--- config.mk ---
export PLATFORM = asap7
export DESIGN_NAME = if_stage_flat
export DESIGN_NICKNAME = d
export VERILOG_FILES = /design/src/rtl/if_stage_pkg.sv /design/src/rtl/if_stage_if.sv /design/src/rtl/if_stage_npc.sv /design/src/rtl/if_stage.sv /design/src/flat_wrapper.sv
export SDC_FILE = /design/constraint.sdc
export NUM_CORES = 1
export LEC_CHECK = 0
export BUFFER_PORTS_ARGS = -buffer_cell BUFx2_ASAP7_75t_R
export CAP_MARGIN = 40
export CORE_UTILIZATION = 57
export CORNER = BC
export DETAILED_ROUTE_END_ITERATION = 7
export PLACE_DENSITY = 0.85
export SYNTH_ARGS = -nofsm -noshare
export SYNTH_HDL_FRONTEND = slang
export SYNTH_HIERARCHICAL = 1
export SYNTH_MINIMUM_KEEP_SIZE = 0
export SYNTH_SLANG_ARGS = --single-unit
--- constraint.sdc ---
# times in ps, capacitances in fF
create_clock -name clk -period 420 [get_ports clk]
set_clock_uncertainty 10 [all_clocks]
set_input_delay 21 -clock clk [delete_from_list [all_inputs] [get_ports clk]]
set_output_delay 21 -clock clk [all_outputs]
set_load 1 [all_outputs]
--- src/rtl/if_stage_pkg.sv ---
// Shared CPU constants and types used by the instruction-fetch stage.
package if_stage_pkg;

    localparam logic [31:0] RESET_PC_DEFAULT = 32'h0000_3000;
    localparam logic [31:0] NOP_INSTR        = 32'h0000_0000;

    localparam int IMM16_MSB = 15;
    localparam int IMM16_LSB = 0;
    localparam int INDEX_MSB = 25;
    localparam int INDEX_LSB = 0;

    typedef struct packed {
        logic [31:0] instr;
        logic [31:0] pc;
        logic [31:0] pc4;
        logic        valid;
    } ifid_t;

    localparam ifid_t IFID_BUBBLE = '{instr: NOP_INSTR, pc: 32'h0, pc4: 32'h0, valid: 1'b0};

endpackage

--- src/rtl/if_stage_if.sv ---
// Bundle of fetch-stage control inputs, instruction memory port and IF/ID outputs.
interface if_stage_if;

    logic        stall;
    logic        id_is_b;
    logic        is_branch;
    logic        id_is_j;
    logic        id_is_jr;
    logic [31:0] jr_target;
    logic [31:0] imem_addr;
    logic [31:0] imem_rdata;
    logic [31:0] id_instr;
    logic [31:0] id_pc;
    logic [31:0] id_pc4;
    logic        id_valid;

    modport master (
        input  stall, id_is_b, is_branch, id_is_j, id_is_jr, jr_target, imem_rdata,
        output imem_addr, id_instr, id_pc, id_pc4, id_valid
    );

    modport slave (
        output stall, id_is_b, is_branch, id_is_j, id_is_jr, jr_target, imem_rdata,
        input  imem_addr, id_instr, id_pc, id_pc4, id_valid
    );

endinterface

--- src/rtl/if_stage_npc.sv ---
// Combinational next-PC logic: decides whether the ID instruction redirects fetch and where to.
module npc
    import if_stage_pkg::*;
(
    input  logic [31:0] id_pc4,
    input  logic [31:0] id_instr,
    input  logic        id_valid,
    input  logic        id_is_b,
    input  logic        is_branch,
    input  logic        id_is_j,
    input  logic        id_is_jr,
    input  logic [31:0] jr_target,
    output logic        redirect,
    output logic [31:0] target
);

    logic [31:0] b_offset;
    logic [31:0] b_target;
    logic [31:0] j_target;
    logic        unused_opcode;

    assign b_offset = {{14{id_instr[IMM16_MSB]}}, id_instr[IMM16_MSB:IMM16_LSB], 2'b00};
    assign b_target = id_pc4 + b_offset;
    assign j_target = {id_pc4[31:28], id_instr[INDEX_MSB:INDEX_LSB], 2'b00};

    assign unused_opcode = ^id_instr[31:26];

    // jr outranks j, which outranks b, should the decoder ever assert several
    always_comb begin
        target = b_target;
        if (id_is_jr) begin
            target = jr_target;
        end else if (id_is_j) begin
            target = j_target;
        end
    end

    assign redirect = id_valid & (id_is_jr | id_is_j | (id_is_b & is_branch));

endmodule

--- src/rtl/if_stage.sv ---
// Instruction-fetch stage: PC register, next-PC priority mux and IF/ID pipeline register.
module if_stage
    import if_stage_pkg::*;
#(
    parameter logic [31:0] RESET_PC = RESET_PC_DEFAULT
) (
    input  logic      clk,
    input  logic      reset,
    if_stage_if.master bus
);

    logic [31:0] pc;
    logic [31:0] pc_plus4;
    logic [31:0] target;
    logic        redirect;
    ifid_t       ifid;

    assign pc_plus4 = pc + 32'd4;

    npc u_npc (
        .id_pc4    (ifid.pc4),
        .id_instr  (ifid.instr),
        .id_valid  (ifid.valid),
        .id_is_b   (bus.id_is_b),
        .is_branch (bus.is_branch),
        .id_is_j   (bus.id_is_j),
        .id_is_jr  (bus.id_is_jr),
        .jr_target (bus.jr_target),
        .redirect  (redirect),
        .target    (target)
    );

    // A stalled cycle drops any redirect; it is re-evaluated from the held IF/ID next cycle
    always_ff @(posedge clk) begin
        if (reset) begin
            pc   <= RESET_PC;
            ifid <= IFID_BUBBLE;
        end else if (bus.stall) begin
            pc   <= pc;
            ifid <= ifid;
        end else if (redirect) begin
            pc   <= target;
            ifid <= IFID_BUBBLE;
        end else begin
            pc   <= pc_plus4;
            ifid <= '{instr: bus.imem_rdata, pc: pc, pc4: pc_plus4, valid: 1'b1};
        end
    end

    assign bus.imem_addr = pc;
    assign bus.id_instr  = ifid.instr;
    assign bus.id_pc     = ifid.pc;
    assign bus.id_pc4    = ifid.pc4;
    assign bus.id_valid  = ifid.valid;

endmodule

--- src/flat_wrapper.sv ---
// flat-port wrapper written by rule: the top's interface ports become plain ports
module if_stage_flat import if_stage_pkg::*;
#(
    parameter logic [31:0] RESET_PC = RESET_PC_DEFAULT
)
  (clk, reset, bus_stall, bus_id_is_b, bus_is_branch, bus_id_is_j, bus_id_is_jr, bus_jr_target, bus_imem_rdata, bus_imem_addr, bus_id_instr, bus_id_pc, bus_id_pc4, bus_id_valid);
  if_stage_if bus_i ();
  input  logic clk;
  input  logic reset;
  input wire logic [$bits(bus_i.stall)-1:0] bus_stall;
  input wire logic [$bits(bus_i.id_is_b)-1:0] bus_id_is_b;
  input wire logic [$bits(bus_i.is_branch)-1:0] bus_is_branch;
  input wire logic [$bits(bus_i.id_is_j)-1:0] bus_id_is_j;
  input wire logic [$bits(bus_i.id_is_jr)-1:0] bus_id_is_jr;
  input wire logic [$bits(bus_i.jr_target)-1:0] bus_jr_target;
  input wire logic [$bits(bus_i.imem_rdata)-1:0] bus_imem_rdata;
  output wire logic [$bits(bus_i.imem_addr)-1:0] bus_imem_addr;
  output wire logic [$bits(bus_i.id_instr)-1:0] bus_id_instr;
  output wire logic [$bits(bus_i.id_pc)-1:0] bus_id_pc;
  output wire logic [$bits(bus_i.id_pc4)-1:0] bus_id_pc4;
  output wire logic [$bits(bus_i.id_valid)-1:0] bus_id_valid;
  assign bus_i.stall = bus_stall;
  assign bus_i.id_is_b = bus_id_is_b;
  assign bus_i.is_branch = bus_is_branch;
  assign bus_i.id_is_j = bus_id_is_j;
  assign bus_i.id_is_jr = bus_id_is_jr;
  assign bus_i.jr_target = bus_jr_target;
  assign bus_i.imem_rdata = bus_imem_rdata;
  assign bus_imem_addr = bus_i.imem_addr;
  assign bus_id_instr = bus_i.id_instr;
  assign bus_id_pc = bus_i.id_pc;
  assign bus_id_pc4 = bus_i.id_pc4;
  assign bus_id_valid = bus_i.id_valid;
  if_stage #(.RESET_PC(RESET_PC)) u_core (.clk(clk), .reset(reset), .bus(bus_i));
endmodule
==> impl_metrics.tcl <==
set metrics [dict create \
    status "complete, no violations" \
    hold_class "in -> reg" \
    setup_slack_ps 72.9 \
    yosys.area_share.adder_pct 1.38 \
    setup_tns_ps 0 \
    max-cap-violations 0 \
    cts_hold_buf 120 \
    clockBufferDepth 2 \
    clock_sinks 127 \
    ios 200 \
    synth_nets 1159 \
    ys_warn_count 34 \
    clk_latency_ps 62 \
    gp_congestion 0.603 \
    portBuffers 199 \
    overflow 0 \
    n_antenna_cell 0 \
    post_drt_wl_per_cell_um 2.39 \
    worst-path-max-fanout 5 \
    slew_headroom_pct 52.0 \
    synthXorXnorAreaFrac_pct 8.64 \
    cts_tree "built" \
    synth-seq-area-share_pct 28.7 \
    grt_use_total_pct 14.6 \
    ant_nets 0 \
    fin_util_pct 70.6 \
    grt_pass1_vias 10515 \
    cts_htree_levels 4 \
    yosysTopAreaCellShare_pct 28.7 \
    synth-seq-cells 127 \
    period_share_pct 82.6 \
    hold_viol_final 0 \
    synth_cells 1087 \
    worstSetupPathType "reg -> reg" \
    fp.dieW_um 17.0 \
    rows 55 \
    cts_made_buffers 17 \
    yosys.area_share.simple_pct 24.4 \
    min-delay-start "bus_jr_target[26]" \
    ir_worst_vdd_mv 5.16 \
    routed_wl_um 3550 \
    fmax_ghz 2.88 \
    worstPathCellList "INVx1 > AND2x2 > FAx1 > INVx1 > MAJx2 > OA211x2 > OA21x2 > OA211x2 > AO21x1 > XOR2x2 > AO221x1 > OR3x1 > OA21x2 > OA21x2 > OA211x2" \
    fin_crit_ps 347 \
    yosysTopAreaCell "DFFHQNx1" \
    post_cts_resized 0 \
    clkSlewWorstSetupHoldPaths_ps 12 \
    cts_setup_buffers 0 \
    timing.critical_path.from "u_core/bus.id_instr[0]$_SDFFE_PP0N_" \
    pre_cts_ws_ps 72.0 \
    synthTopCellsByArea "DFFHQNx1 29%, AND2x2 6.2%, AO22x1 6.1%" \
    synth_compound_area_share_pct 27.3 \
    timing.hold.ws_ps 2.24 \
    powerDensity_nw_per_um2 8450 \
    rsz0062_at_grt "false" \
    slowest_delay_ps 36 \
    vias 11494 \
    cp-start-kind "flip-flop" \
    syn-cell-area_sq_um 129 \
    areaGrowthSynthToFinish_pct 22.0 \
    grt_max_degree 64 \
    firstDrtPassIters 6 \
    core_sq_um 223 \
    slowest_stage "DFFHQNx1" \
    maxSlewViolCount 0 \
    setup_viol 0 \
    synth.distinct_cells 43 \
    r2r_start "u_core/bus.id_instr[0]$_SDFFE_PP0N_" \
    drt_iter0_markers 229 \
    grt_pass1_wl_um 5400 \
    die-area_sq_um 290 \
    critPathRequiredTime_ps 463 \
    drc 0 \
    cp_data_arrival_time_ps 390 \
    root_buffer "BUFx4" \
    synth_comb_area_leader "compound AO/OA/AOI/OAI gates" \
    worstMarginPinSlew_ps 154 \
    num-nets-final 1431 \
    dpl.hpwl_um 2460 \
    avgViaCountPerCell 7.76 \
    die_y_um 17.0 \
    endpoint_kind "flip-flop" \
    drive_gt1_share_pct 47.7 \
    initial_utilization_pct 57.9 \
    p_leak_nw 108 \
    synth.avg_cell_area_sq_um 0.119 \
]
area by class of cell:
cell class / instances / area, sq um
multi-input cells: 736 / 79.6
repair buffers: 331 / 24.3
clock buffers: 24 / 5.02
inverters: 146 / 6.40
clock inverters: 8 / 1.78
fillers: 1074 / 65.5
well taps: 110 / 3.21
flip-flops and latches: 127 / 37.0
logic make-up (layout without fill, tap and decap cells):
group / Yosys count / count (layout)
flops: 127 / 127
xor+xnor: 69 / 69
compound gates: 305 / 305
buf+inv: 224 / 509
fa+ha+maj: 13 / 13
simple gates: 349 / 349
cell usage after synthesis (all sizes together):
cell type,count
AND2,91
AND3,31
AND4,10
AND5,1
AO21,64
AO22,60
AO221,8
AO222,5
AO32,23
AOI21,23
AOI211,3
AOI22,10
BUF,78
DFFHQN,127
FA,1
INV,146
MAJ,12
NAND2,42
NAND3,1
NOR2,51
NOR3,1
OA21,67
OA211,17
OA22,2
OA221,4
OA33,1
OAI21,16
OAI22,2
OR2,23
OR3,70
OR4,17
OR5,11
XNOR2,35
XOR2,34
cells in the final DEF (no fill, tap or decap), types with 3 or more instances in the layout:
cell and instances:
AND2x2 91, AND3x1 31, AND4x1 10, AO21x1 63
AO221x1 7, AO222x2 5, AO22x1 60, AO32x1 21
AOI211x1 3, AOI21x1 23, AOI22x1 10, BUFx10 16
BUFx2 321, BUFx3 10, DFFHQNx1 127, INVx1 145
MAJx2 12, NAND2x1 42, NOR2x1 51, OA211x2 17
OA21x2 67, OA221x2 4, OAI21x1 16, OR2x2 23
OR3x1 69, OR4x1 17, OR5x1 11, XNOR2x1 4
XNOR2x2 31, XOR2x2 33
worst paths after layout:
| check | end | slack (ps) | depth (start not counted) |
|---|---|---|---|
| min | u_core/bus.imem_addr[26]$_SDFFE_PP0N_ | 2 | 4 |
| max reg2reg | u_core/bus.imem_addr[28]$_SDFFE_PP0N_ | 73 | 15 |
| max | u_core/bus.imem_addr[28]$_SDFFE_PP0N_ | 73 | 15 |
| min reg2reg | u_core/bus.id_pc4[24]$_SDFFE_PP0N_ | 27 | 1 |
metrics by stage:
stage	instance area (sq um)	std cells	power, W
detailed placement	142	1329	0.000733
finish	157	1482	0.00133
floorplan	129	1087	0.000686
global route	157	1482	0.00135
CTS	157	1481	0.00133
global placement	142	1329	0.000731
per-layer routing:
metal	global-route usage (%)	routed length (um)
M7	0	0
M3	31.2	1770
M5	2.91	107
M2	31.8	1180
M6	0	2
M4	4.97	490
power breakdown:
group	leakage [nW]	switching, W	internal, W	total (W)
Clock	5.57	0.000226	0.000352	0.000577
Combinational	81.6	0.000127	0.000133	0.000260
Sequential	20.8	0.0000131	0.000480	0.000493
worst max-delay path, delay by kind of cell, from the launching register on:
family                     cells  cell delay (ps)
xor gates and xnor gates       1               24
and+or+nand+nor                2               34
DFF                            1               36
AOI/OAI and AO/OA              8              162
adders and majority gates      2               43
buffers and inverters          2               26
registers in the layout, indices dropped and copies added, names as in the netlist:
name / cells
u_core/bus.imem_addr: 32
u_core/bus.id_pc4: 30
u_core/bus.id_instr: 32
u_core/bus.id_pc: 32
u_core/bus.id_valid: 1
(Power assumes the default switching activity.)
